## src/rtl/display_pkg.sv

```systemverilog
// Shared types and constants for the multi-requester 4-digit display arbiter.
package display_pkg;

  localparam int DIGITS  = 4;
  localparam int VALUE_W = 16;
  localparam int DOTS_W  = 4;

  typedef enum logic [1:0] {
    ST_IDLE = 2'd0,
    ST_OWN  = 2'd1,
    ST_GAP  = 2'd2
  } state_e;

  function automatic int max_int(input int a, input int b);
    return (a > b) ? a : b;
  endfunction

endpackage

```

## src/rtl/display_arbiter_if.sv

```systemverilog
// Request/grant bundle between the display requesters and the arbiter.
interface display_arbiter_if
  import display_pkg::*;
#(
  parameter int NREQ = 4
);
  // Handshake: req[i] is a level request held by requester i for as long as it
  // wants the display; grant[i] (one-hot or zero) is the acknowledgement, and
  // value/dots/blank are the registered display outputs for the current owner.
  logic [NREQ-1:0]         req;
  logic [VALUE_W*NREQ-1:0] req_value;
  logic [DOTS_W*NREQ-1:0]  req_dots;
  logic [NREQ-1:0]         grant;
  logic [VALUE_W-1:0]      value;
  logic [DOTS_W-1:0]       dots;
  logic                    blank;

  modport master (
    output req, req_value, req_dots,
    input  grant, value, dots, blank
  );

  modport slave (
    input  req, req_value, req_dots,
    output grant, value, dots, blank
  );

endinterface

```

## src/rtl/display_arbiter_rr_pick.sv

```systemverilog
// Combinational round-robin picker: first requester after 'last', wrapping.
module rr_pick #(
  parameter int NREQ  = 4,
  parameter int IDX_W = 2
) (
  input  logic [NREQ-1:0]  req,
  input  logic [IDX_W-1:0] last,
  output logic [NREQ-1:0]  winner,
  output logic [IDX_W-1:0] win_idx,
  output logic             valid
);

  always_comb begin
    int               cand;
    logic [IDX_W-1:0] cidx;
    winner  = '0;
    win_idx = '0;
    valid   = 1'b0;
    cand    = 0;
    cidx    = '0;
    // Offsets 1..NREQ visit every index once, the previous owner last.
    for (int off = 1; off <= NREQ; off++) begin
      cand = (int'(last) + off) % NREQ;
      cidx = IDX_W'(cand);
      if (!valid && req[cidx]) begin
        valid        = 1'b1;
        winner[cidx] = 1'b1;
        win_idx      = cidx;
      end
    end
  end

endmodule

```

## src/rtl/display_arbiter.sv

```systemverilog
// Time-sliced owner arbitration for a shared 4-digit display: IDLE -> OWN -> GAP.
module display_arbiter
  import display_pkg::*;
#(
  parameter int NREQ  = 4,
  parameter int DWELL = 50_000_000,
  parameter int GAP   = 5_000_000
) (
  input  logic              clock,
  input  logic              reset,
  display_arbiter_if.slave  bus,
  output state_e            state_dbg
);

  localparam int CNT_W = $clog2(max_int(DWELL, GAP) + 1);
  localparam int IDX_W = (NREQ > 1) ? $clog2(NREQ) : 1;
  localparam logic [CNT_W-1:0] DWELL_C  = CNT_W'(DWELL);
  localparam logic [CNT_W-1:0] GAP_LAST = CNT_W'((GAP > 0) ? GAP - 1 : 0);
  localparam logic [IDX_W-1:0] LAST_RST = IDX_W'(NREQ - 1);

  state_e             state_q, state_d;
  logic [NREQ-1:0]    grant_q, grant_d;
  logic [VALUE_W-1:0] value_q, value_d;
  logic [DOTS_W-1:0]  dots_q, dots_d;
  logic               blank_q, blank_d;
  logic [CNT_W-1:0]   cnt_q, cnt_d;
  logic [IDX_W-1:0]   last_q, last_d;
  logic [IDX_W-1:0]   owner_q, owner_d;

  logic [NREQ-1:0]    pick_onehot;
  logic [IDX_W-1:0]   pick_idx;
  logic               pick_valid;
  logic [VALUE_W-1:0] owner_value;
  logic [DOTS_W-1:0]  owner_dots;
  logic               owner_req;
  logic               others_req;
  logic               dwell_done;

  rr_pick #(
    .NREQ  (NREQ),
    .IDX_W (IDX_W)
  ) u_pick (
    .req     (bus.req),
    .last    (last_q),
    .winner  (pick_onehot),
    .win_idx (pick_idx),
    .valid   (pick_valid)
  );

  always_comb begin
    owner_value = '0;
    owner_dots  = '0;
    for (int i = 0; i < NREQ; i++) begin
      if (owner_q == IDX_W'(i)) begin
        owner_value = bus.req_value[i*VALUE_W +: VALUE_W];
        owner_dots  = bus.req_dots[i*DOTS_W +: DOTS_W];
      end
    end
  end

  assign owner_req  = bus.req[owner_q];
  assign others_req = |(bus.req & ~grant_q);
  assign dwell_done = (cnt_q >= DWELL_C);

  always_comb begin
    state_d = state_q;
    grant_d = grant_q;
    value_d = '0;
    dots_d  = '0;
    blank_d = 1'b1;
    cnt_d   = cnt_q;
    last_d  = last_q;
    owner_d = owner_q;
    unique case (state_q)
      ST_IDLE: begin
        grant_d = '0;
        if (pick_valid) begin
          grant_d = pick_onehot;
          blank_d = 1'b0;
          cnt_d   = '0;
          owner_d = pick_idx;
          state_d = ST_OWN;
        end
      end
      ST_OWN: begin
        // Past the dwell the owner yields to anyone else, or when it lets go.
        if (dwell_done && (!owner_req || others_req)) begin
          last_d  = owner_q;
          grant_d = '0;
          cnt_d   = '0;
          state_d = (GAP > 0) ? ST_GAP : ST_IDLE;
        end else begin
          blank_d = 1'b0;
          value_d = owner_value;
          dots_d  = owner_dots;
          if (!dwell_done) cnt_d = cnt_q + CNT_W'(1);
        end
      end
      ST_GAP: begin
        grant_d = '0;
        if (cnt_q >= GAP_LAST) begin
          cnt_d   = '0;
          state_d = ST_IDLE;
        end else begin
          cnt_d = cnt_q + CNT_W'(1);
        end
      end
      default: begin
        grant_d = '0;
        cnt_d   = '0;
        state_d = ST_IDLE;
      end
    endcase
  end

  always_ff @(posedge clock) begin
    if (reset) begin
      state_q <= ST_IDLE;
      grant_q <= '0;
      value_q <= '0;
      dots_q  <= '0;
      blank_q <= 1'b1;
      cnt_q   <= '0;
      last_q  <= LAST_RST;
      owner_q <= '0;
    end else begin
      state_q <= state_d;
      grant_q <= grant_d;
      value_q <= value_d;
      dots_q  <= dots_d;
      blank_q <= blank_d;
      cnt_q   <= cnt_d;
      last_q  <= last_d;
      owner_q <= owner_d;
    end
  end

  assign bus.grant = grant_q;
  assign bus.value = value_q;
  assign bus.dots  = dots_q;
  assign bus.blank = blank_q;
  assign state_dbg = state_q;

endmodule

```

## src/flat_wrapper.sv

```systemverilog
// flat-port wrapper written by rule: the top's interface ports become plain ports
module display_arbiter_flat import display_pkg::*;
#(
  parameter int NREQ  = 4,
  parameter int DWELL = 50_000_000,
  parameter int GAP   = 5_000_000
)
  (clock, reset, state_dbg, bus_req, bus_req_value, bus_req_dots, bus_grant, bus_value, bus_dots, bus_blank);
  display_arbiter_if #(.NREQ(NREQ)) bus_i ();
  input  logic clock;
  input  logic reset;
  output state_e state_dbg;
  input wire logic [$bits(bus_i.req)-1:0] bus_req;
  input wire logic [$bits(bus_i.req_value)-1:0] bus_req_value;
  input wire logic [$bits(bus_i.req_dots)-1:0] bus_req_dots;
  output wire logic [$bits(bus_i.grant)-1:0] bus_grant;
  output wire logic [$bits(bus_i.value)-1:0] bus_value;
  output wire logic [$bits(bus_i.dots)-1:0] bus_dots;
  output wire logic [$bits(bus_i.blank)-1:0] bus_blank;
  assign bus_i.req = bus_req;
  assign bus_i.req_value = bus_req_value;
  assign bus_i.req_dots = bus_req_dots;
  assign bus_grant = bus_i.grant;
  assign bus_value = bus_i.value;
  assign bus_dots = bus_i.dots;
  assign bus_blank = bus_i.blank;
  display_arbiter #(.NREQ(NREQ), .DWELL(DWELL), .GAP(GAP)) u_core (.clock(clock), .reset(reset), .bus(bus_i), .state_dbg(state_dbg));
endmodule
```

## config.mk

```make
export PLATFORM = asap7
export DESIGN_NAME = display_arbiter_flat
export DESIGN_NICKNAME = d
export VERILOG_FILES = /design/src/rtl/display_pkg.sv /design/src/rtl/display_arbiter_if.sv /design/src/rtl/display_arbiter_rr_pick.sv /design/src/rtl/display_arbiter.sv /design/src/flat_wrapper.sv
export SDC_FILE = /design/constraint.sdc
export NUM_CORES = 1
export LEC_CHECK = 0
export ABC_AREA = 1
export ABC_CLOCK_PERIOD_IN_PS = 775
export BUFFER_PORTS_ARGS = -buffer_cell BUFx2_ASAP7_75t_R
export CORE_ASPECT_RATIO = 0.8
export CORE_MARGIN = 2
export CORE_UTILIZATION = 55
export CORNER = BC
export CTS_BUF_LIST = BUFx8_ASAP7_75t_R
export CTS_CLUSTER_SIZE = 12
export DETAILED_ROUTE_END_ITERATION = 6
export PLACE_DENSITY_LB_ADDON = 0.1
export SLEW_MARGIN = 20
export SYNTH_ARGS = -nofsm -noshare
export SYNTH_HDL_FRONTEND = slang
export SYNTH_HIERARCHICAL = 1
export SYNTH_MINIMUM_KEEP_SIZE = 0
export SYNTH_SLANG_ARGS = --single-unit
```

## constraint.sdc

```tcl
# times in ps, capacitances in fF
create_clock -name clock -period 775 [get_ports clock]
set_clock_uncertainty 10 [all_clocks]
set_input_delay 38.75 -clock clock [delete_from_list [all_inputs] [get_ports clock]]
set_output_delay 38.75 -clock clock [all_outputs]
set_load 1 [all_outputs]
```

==> impl_metrics.tcl, run 1 <==
set metrics [dict create \
    route.detailed.drc 0 \
    hold_violations 0 \
    rsz0062_at_grt "false" \
    wl_m4_um 154 \
    synthXorXnorAreaFrac 0.02415 \
    slew_headroom 0.2953 \
    synth-adder-area-share 0 \
    wl_per_cell_um 2.104 \
    die-area_um2 226.7 \
    seq_area_um2 16.62 \
    postCtsSetupBuffers 0 \
    netlist.area_leader.share 0.2480 \
    vias 5189 \
    synth_comb_area_leader "compound AO/OA/AOI/OAI gates" \
    crit_top_cell "INVx1" \
    synth_top_cells_by_area "DFFHQNx1 (25%), AOI21x1 (12%), NAND2x1 (11%)" \
    regToRegSetupSlack_ps 353 \
    worst-path-buf-inv 2 \
    hold_buffers 0 \
    syn_area_per_cell_um2 0.1170 \
    whs_path_depth 3 \
    wirelength_mm 1.555 \
    clk_latency_ps 40 \
    outcome "completed" \
    hpwlAfterDp_mm 1.206 \
    grt_pass1_wl_mm 2.436 \
    synthCells 573 \
    rr_startpoint "u_core/owner_q[0]" \
    antennaDiodeCount 0 \
    peakVddDrop_uv 1228 \
    synth_seq_cells 57 \
    core_area_um2 115.8 \
    cp_num_cells 8 \
    m2_length_um 640 \
    cp_slowest_stage_delay_ps 88 \
    clock_path_buffers 2 \
    drv_slew 0 \
    cts_root_buffer "BUFx8" \
    maxCapViolCount 0 \
    path_cells "INVx1, NOR2x1, AOI22x1, AOI21x1, OAI21x1, INVx1, NAND2x1, OAI22x1" \
    grt_pass1_vias 4718 \
    tightestPinTransition_ps 225.5 \
    synth_compound_area_frac 0.3154 \
    finalCriticalPeriod_ps 422.2 \
    vias_per_cell 7.022 \
    wl_m3_um 669 \
    yosysMostFrequentCell "INVx1" \
    drt_pass1_iterations 5 \
    drt_iter0_markers 115 \
    yosysWarnings 34 \
    multi_input_area_um2 43.03 \
    globalRouteOverflowTotal 0 \
    cts_buffers 9 \
    crit_fanout 21 \
    ys_seq_area_frac 0.2480 \
    endpoint "u_core/bus.grant[2]" \
    gr-usage-all-layers 0.08297 \
    syn-cell-area_um2 67.02 \
    syn2layout_area_growth_pct 14.38 \
    io_buffers 112 \
    p_leak_nw 43.40 \
    synth_simple_gate_area_frac 0.3024 \
    worst_ep_arrival_time_ps 444 \
    std_cell_rows 35 \
    end_kind "flop" \
    max_freq_mhz 2368 \
    fp.dieW_um 16.34 \
    power_density_nw_per_um2 3904 \
    nNetsFinal 750 \
    timing.final.crit_share 0.5448 \
    p_total_uw 299.3 \
    pin_count 113 \
    post_cts_resized 0 \
    setup_viol 0 \
    synth_top_flop_cell "DFFHQNx1" \
    cts_tree "done" \
    synth_top_area_cell "DFFHQNx1" \
    async_flop_share 0 \
    grt_max_degree 37 \
    rr_worst_depth 8 \
    start_kind "flop" \
    cts_max_level 3 \
    start_util 0.5786 \
    timing.rr.end "u_core/bus.grant[2]" \
    cts.sinks 57 \
    place_congestion 0.5919 \
    crit_slowest_cell "NAND2x1" \
    setup_tns_ps 0 \
    clk_pin_slew_ps 11 \
    min_from "bus_req_value[14]" \
    cpLargestDelayFamily "simple AND/OR/NAND/NOR gates" \
    min_path_type "in -> reg" \
    fp.dieH_um 13.87 \
    ant_nets 0 \
    drive_above_1_share 0.2556 \
    synthTopCellsByCount "INVx1 (96), NAND2x1 (86), AOI21x1 (68)" \
    synth_cell_types 36 \
    fillers 643 \
    cp.required_ps 797 \
    syn_nets 659 \
    path_class "reg -> reg" \
    startpoint "u_core/owner_q[0]" \
]
[worst min-delay path, stage by stage]
cell and delay [ps]:
BUFx2 11, AOI21x1 8, AOI211x1 7
[power breakdown]
| group | switching (mW) | internal [mW] | total, mW |
|---|---|---|---|
| sequential | 0.00331 | 0.117 | 0.121 |
| combinational | 0.0373 | 0.0279 | 0.0653 |
| clock | 0.0469 | 0.0666 | 0.114 |
| total | 0.0876 | 0.212 | 0.299 |
[per-layer routing]
layer,part of all wire,GRT usage
M4,0.099,0.02485
M7,0,0
M2,0.41,0.2030
M5,0.058,0.02964
M3,0.43,0.1485
M6,0,0
[cell usage in the layout (no fill, tap or decap), types with 2 or more instances in the layout]
cell type,count
AND2x2,8
AND3x1,10
AO21x1,17
AO221x1,15
AO22x1,7
AOI211x1,13
AOI21x1,68
AOI22x1,3
BUFx2,112
BUFx8,11
DFFHQNx1,57
INVx1,96
INVx2,6
INVx3,2
NAND2x1,86
NAND2x2,5
NAND3x1,17
NOR2x1,56
NOR2x2,7
NOR3x1,4
OA21x2,5
OAI21x1,34
OAI22x1,9
OR3x1,2
OR4x1,2
XOR2x2,8
[cells by family (layout without fill, tap and decap cells)]
| group | after synthesis | in the layout |
|---|---|---|
| and+or+nand+nor | 201 | 201 |
| buffers and inverters | 133 | 229 |
| xor gates and xnor gates | 10 | 10 |
| AOI/OAI and AO/OA | 172 | 172 |
| DFF | 57 | 57 |
[area by class of cell]
cell class | instances | area share
Multi-Input combinational cell | 383 | 0.5612
Tap cell | 70 | 0.02663
Clock buffer | 11 | 0.02510
Clock inverter | 5 | 0.004564
Sequential cell | 57 | 0.2168
Inverter | 101 | 0.05915
Timing Repair Buffer | 112 | 0.1065
[sequential cells by signal, indices dropped and copies added (netlist names)]
register / flops
u_core/bus.dots: 4
u_core/cnt_q: 26
u_core/bus.blank: 1
u_core/bus.value: 16
u_core/owner_q: 2
u_core/bus.grant: 4
u_core/last_q: 2
u_core/state_dbg: 2
[stage by stage]
step | utilization | hold slack (ps) | setup slack, ps | cell area (um^2) | std cells
finish | 0.6618 | 4.444 | 352.8 | 76.66 | 739
detailed placement | 0.6422 | 28.89 | 346.4 | 74.39 | 723
CTS | 0.6618 | 3.057 | 349.0 | 76.66 | 739
global route | 0.6618 | 2.284 | 330.9 | 76.66 | 739
global placement | 0.6422 | 28.29 | 352.4 | 74.39 | 723
floorplan | - | 27.07 | 474.2 | 67.02 | 573
[how the worst min path moves through the flow]
stage	endpoint	slack, ps
2_1_floorplan	u_core/bus.grant[2]	27
3_3_place_gp	u_core/bus.grant[3]	28
3_5_place_dp	u_core/bus.grant[3]	29
4_1_cts	u_core/bus.value[14]	3
5_1_grt	u_core/bus.value[12]	2
6_report	u_core/bus.value[14]	4
Note: power is estimated with default switching activity, not from simulation.
==> run 2: changes to the inputs <==
Settings changed: ABC_CLOCK_PERIOD_IN_PS 775 to 435.
Clock period 775 ps to 435 ps, I/O delays scaled along.
==> impl_metrics.tcl, run 2 (synthesized netlist as in run 1, its figures left out) <==
set metrics [dict create \
    cts_tree "done" \
    clock_path_buffers 2 \
    post_cts_resized 0 \
    cts_buffers 9 \
    drt_iter0_markers 174 \
    final_util 0.6964 \
    cts.sinks 57 \
    setup_viol 0 \
    nNetsFinal 805 \
    dpl_cell_area_um2 74.91 \
    syn2layout_area_growth_pct 20.36 \
    clk_pin_slew_ps 11 \
    start_kind "flop" \
    fp.dieW_um 16.34 \
    worst_ep_arrival_time_ps 380 \
    max_freq_mhz 2822 \
    drt_pass1_iterations 4 \
    route.detailed.drc 0 \
    min_path_type "in -> reg" \
    cp.required_ps 461 \
    outcome "completed" \
    antennaDiodeCount 0 \
    place_congestion 0.5922 \
    startpoint "u_core/owner_q[0]" \
    min_from "bus_req_value[62]" \
    postCtsSetupBuffers 0 \
    ant_nets 0 \
    endpoint "u_core/bus.value[3]" \
    path_class "reg -> reg" \
    rsz0062_at_grt "false" \
    rr_worst_depth 11 \
    wl_m4_um 156 \
    gr-usage-all-layers 0.08583 \
    pin_count 113 \
    power_density_nw_per_um2 6647 \
    grt_pass1_wl_mm 2.540 \
    hold_violations 0 \
    hpwlAfterDp_mm 1.238 \
    grt_max_degree 36 \
    wl_m3_um 716 \
    wirelength_mm 1.628 \
    clk_latency_ps 40 \
    vias 5481 \
    slew_headroom 0.3025 \
    path_cells "INVx1, NOR2x1, AOI22x1, AOI21x1, OAI21x1, BUFx3, INVx1, NAND2x1, BUFx3, AOI211x1, BUFx2" \
    drive_above_1_share 0.3094 \
    finish.instance_area_um2 80.67 \
    m2_length_um 666 \
    cts_max_level 3 \
    holdWs_ps 1.606 \
    regToRegSetupSlack_ps 81 \
    io_buffers 112 \
    start_util 0.5786 \
    globalRouteOverflowTotal 0 \
    timing.rr.end "u_core/bus.value[3]" \
    end_kind "flop" \
    fp.dieH_um 13.87 \
    top_layer "M5" \
    wl_per_cell_um 2.050 \
    hold_buffers 49 \
    cp_slowest_stage_delay_ps 52 \
    drv_slew 0 \
    tightestPinTransition_ps 223.2 \
    maxCapViolCount 0 \
    p_leak_nw 46.30 \
    dp_slack_ps 91.96 \
    core_area_um2 115.8 \
    final_common_cell "BUFx2" \
    largest_reg_flops 26 \
    timing.final.crit_share 0.8145 \
    layout_setup_ws_ps 80.69 \
    finalCriticalPeriod_ps 354.3 \
    die-area_um2 226.7 \
    crit_slowest_cell "DFFHQNx1" \
    largest_register "u_core/cnt_q" \
    peakVddDrop_uv 2648 \
    std_cell_rows 35 \
    vias_per_cell 6.903 \
    grt_pass1_vias 4989 \
    cts_root_buffer "BUFx8" \
    rr_startpoint "u_core/owner_q[0]" \
    layout_common_cells "BUFx2 (161), INVx1 (98), NAND2x1 (86)" \
    setup_tns_ps 0 \
    crit_fanout 21 \
]
[run 2: worst min path at each step]
stage,cells after the start,end,slack [ps]
final,4,u_core/bus.value[14],2
after global placement,1,u_core/bus.grant[3],28
after detailed placement,3,u_core/bus.value[12],29
after floorplan,2,u_core/bus.dots[3],16
after CTS,4,u_core/bus.value[14],0.05
after global routing,4,u_core/bus.value[15],0.6
[run 2: routing by layer]
metal	GRT usage	vias to the layer above
M1	-	2153
M5	0.02625	0
M6	0	0
M4	0.02329	87
M2	0.2114	2871
M3	0.1575	370
M7	0	-
[run 2: area by class of cell]
type | count | area, um^2
Clock inverter | 5 | 0.2624
Multi-Input combinational cell | 383 | 43.03
Timing Repair Buffer | 167 | 12.26
Sequential cell | 57 | 16.62
Inverter | 101 | 4.534
Clock buffer | 11 | 1.925
Fill cell | 606 | 35.17
Tap cell | 70 | 2.041
[run 2: per-stage QoR]
step | cells | power, mW
after floorplan | 573 | 0.3045
after global placement | 729 | 0.3347
after detailed placement | 729 | 0.3361
after CTS | 794 | 0.5374
after global routing | 794 | 0.5510
final | 794 | 0.5362
[run 2: critical path: cells and delay by family, from the launching register on]
family	cells	cell delay, ps
DFF	1	52
AOI/OAI and AO/OA	4	68
buffers and inverters	5	151
and+or+nand+nor	2	61
[run 2: report_power, final]
| part | switching [mW] | leakage (nW) | internal [mW] |
|---|---|---|---|
| registers | 0.00600 | 9.25 | 0.209 |
| logic | 0.0702 | 35.3 | 0.0566 |
| clock network | 0.0777 | 1.80 | 0.117 |
| total | 0.154 | 46.3 | 0.382 |
==> run 3: changes to the inputs <==
Settings changed: ABC_CLOCK_PERIOD_IN_PS 435 to 300, CORE_UTILIZATION 55 to 52.
Clock period 435 ps to 300 ps, I/O delays scaled along.
==> impl_metrics.tcl, run 3 (synthesized netlist as in run 1, its figures left out) <==
set metrics [dict create \
    outcome "completed" \
    regToRegSetupSlack_ps 12 \
    setup_tns_ps 0 \
    vias 5619 \
    hpwlAfterDp_mm 1.261 \
    cp.required_ps 317 \
    clk_latency_ps 40 \
    cts_max_level 3 \
    pin_count 113 \
    layout_setup_ws_ps 12.14 \
    worst_ep_arrival_time_ps 305 \
    grt_pass1_wl_mm 2.693 \
    dp_slack_ps 16.83 \
    drt_pass1_iterations 4 \
    fp.dieH_um 14.15 \
    finalCriticalPeriod_ps 287.9 \
    seq_area_um2 16.62 \
    drv_slew 0 \
    m2_length_um 683 \
    end_kind "flop" \
    globalRouteOverflowTotal 0 \
    syn2layout_area_growth_pct 26.84 \
    start_util 0.5310 \
    grt_pass1_vias 5396 \
    postCtsSetupBuffers 0 \
    path_class "reg -> reg" \
    holdWs_ps 3.671 \
    wl_m3_um 765 \
    io_buffers 112 \
    largest_register "u_core/cnt_q" \
    clock_path_buffers 2 \
    layout_common_cells "BUFx2 (197), INVx1 (97), NAND2x1 (86)" \
    vias_per_cell 6.618 \
    post_cts_resized 0 \
    wl_per_cell_um 2.002 \
    maxCapViolCount 0 \
    nNetsFinal 857 \
    grt_max_degree 36 \
    wl_m4_um 145 \
    start_kind "flop" \
    antennaDiodeCount 0 \
    cts.sinks 57 \
    dpl_cell_area_um2 76.66 \
    multi_input_area_um2 43.03 \
    peakVddDrop_uv 2858 \
    largest_reg_flops 26 \
    crit_fanout 16 \
    finish.instance_area_um2 85.02 \
    cts_root_buffer "BUFx8" \
    final_common_cell "BUFx2" \
    min_path_type "in -> reg" \
    gr-usage-all-layers 0.08808 \
    slew_headroom 0.6653 \
    core_area_um2 126.2 \
    p_leak_nw 50.02 \
    tightestPinTransition_ps 107.1 \
    rsz0062_at_grt "false" \
    ant_nets 0 \
    timing.final.crit_share 0.9595 \
    fillers 652 \
    drive_above_1_share 0.3561 \
    max_freq_mhz 3474 \
    power_density_nw_per_um2 9490 \
    place_congestion 0.5681 \
    clk_pin_slew_ps 11 \
    fp.dieW_um 16.69 \
    drt_iter0_markers 112 \
    wirelength_mm 1.700 \
    p_total_uw 806.8 \
    hold_violations 0 \
    setup_viol 0 \
    std_cell_rows 37 \
    die-area_um2 236.3 \
    cts_buffers 9 \
    cts_tree "done" \
    route.detailed.drc 0 \
]
-- run 3: power by group --
part / leakage, nW / internal (mW) / switching [mW]
clock network: 1.80 / 0.169 / 0.115
logic: 39.0 / 0.102 / 0.109
registers: 9.25 / 0.303 / 0.00888
-- run 3: layout make-up --
type	count	area share
Multi-Input combinational cell	383	0.5061
Tap cell	74	0.02538
Sequential cell	57	0.1955
Inverter	101	0.05334
Clock buffer	11	0.02264
Clock inverter	4	0.002744
Timing Repair Buffer	219	0.1943
-- run 3: critical path: stages (launching register included) --
cell and delay [ps]:
DFFHQNx1 36, INVx1 27, BUFx3 26, NAND2x1 13
AOI21x1 13, NOR2x2 10, INVx2 11, OR4x1 31
INVx1 7, AND3x1 21, INVx1 9, OAI21x1 10
BUFx6f 24, NAND2x1 11, AOI21x1 9
-- run 3: metrics by stage --
| step | utilization | instances |
|---|---|---|
| after floorplan | - | 573 |
| after global placement | 0.6073 | 749 |
| after detailed placement | 0.6073 | 749 |
| after CTS | 0.6735 | 849 |
| after global routing | 0.6735 | 849 |
| final | 0.6735 | 849 |
-- run 3: path summary, 6_finish.rpt --
kind,start,to,cells after the start
worst min-delay path,bus_req_value[6],u_core/bus.value[6],4
worst max-delay path,u_core/last_q[0],u_core/cnt_q[9],14
worst max register to register,u_core/last_q[0],u_core/cnt_q[9],14
worst min register to register,u_core/bus.grant[2],u_core/bus.grant[2],1
-- run 3: repair_timing --
action	CTS	global route
hold endpoints to repair	20	0
setup endpoints to repair	0	0
hold buffers	85	0
-- run 3: routing by layer --
layer | up-vias | GRT usage | part of all wire
M4 | 83 | 0.03027 | 0.085
M5 | 0 | 0.03162 | 0.062
M2 | 2910 | 0.1990 | 0.40
M7 | - | 0 | 0
M3 | 368 | 0.1685 | 0.45
M6 | 0 | 0 | 0
M1 | 2258 | - | -
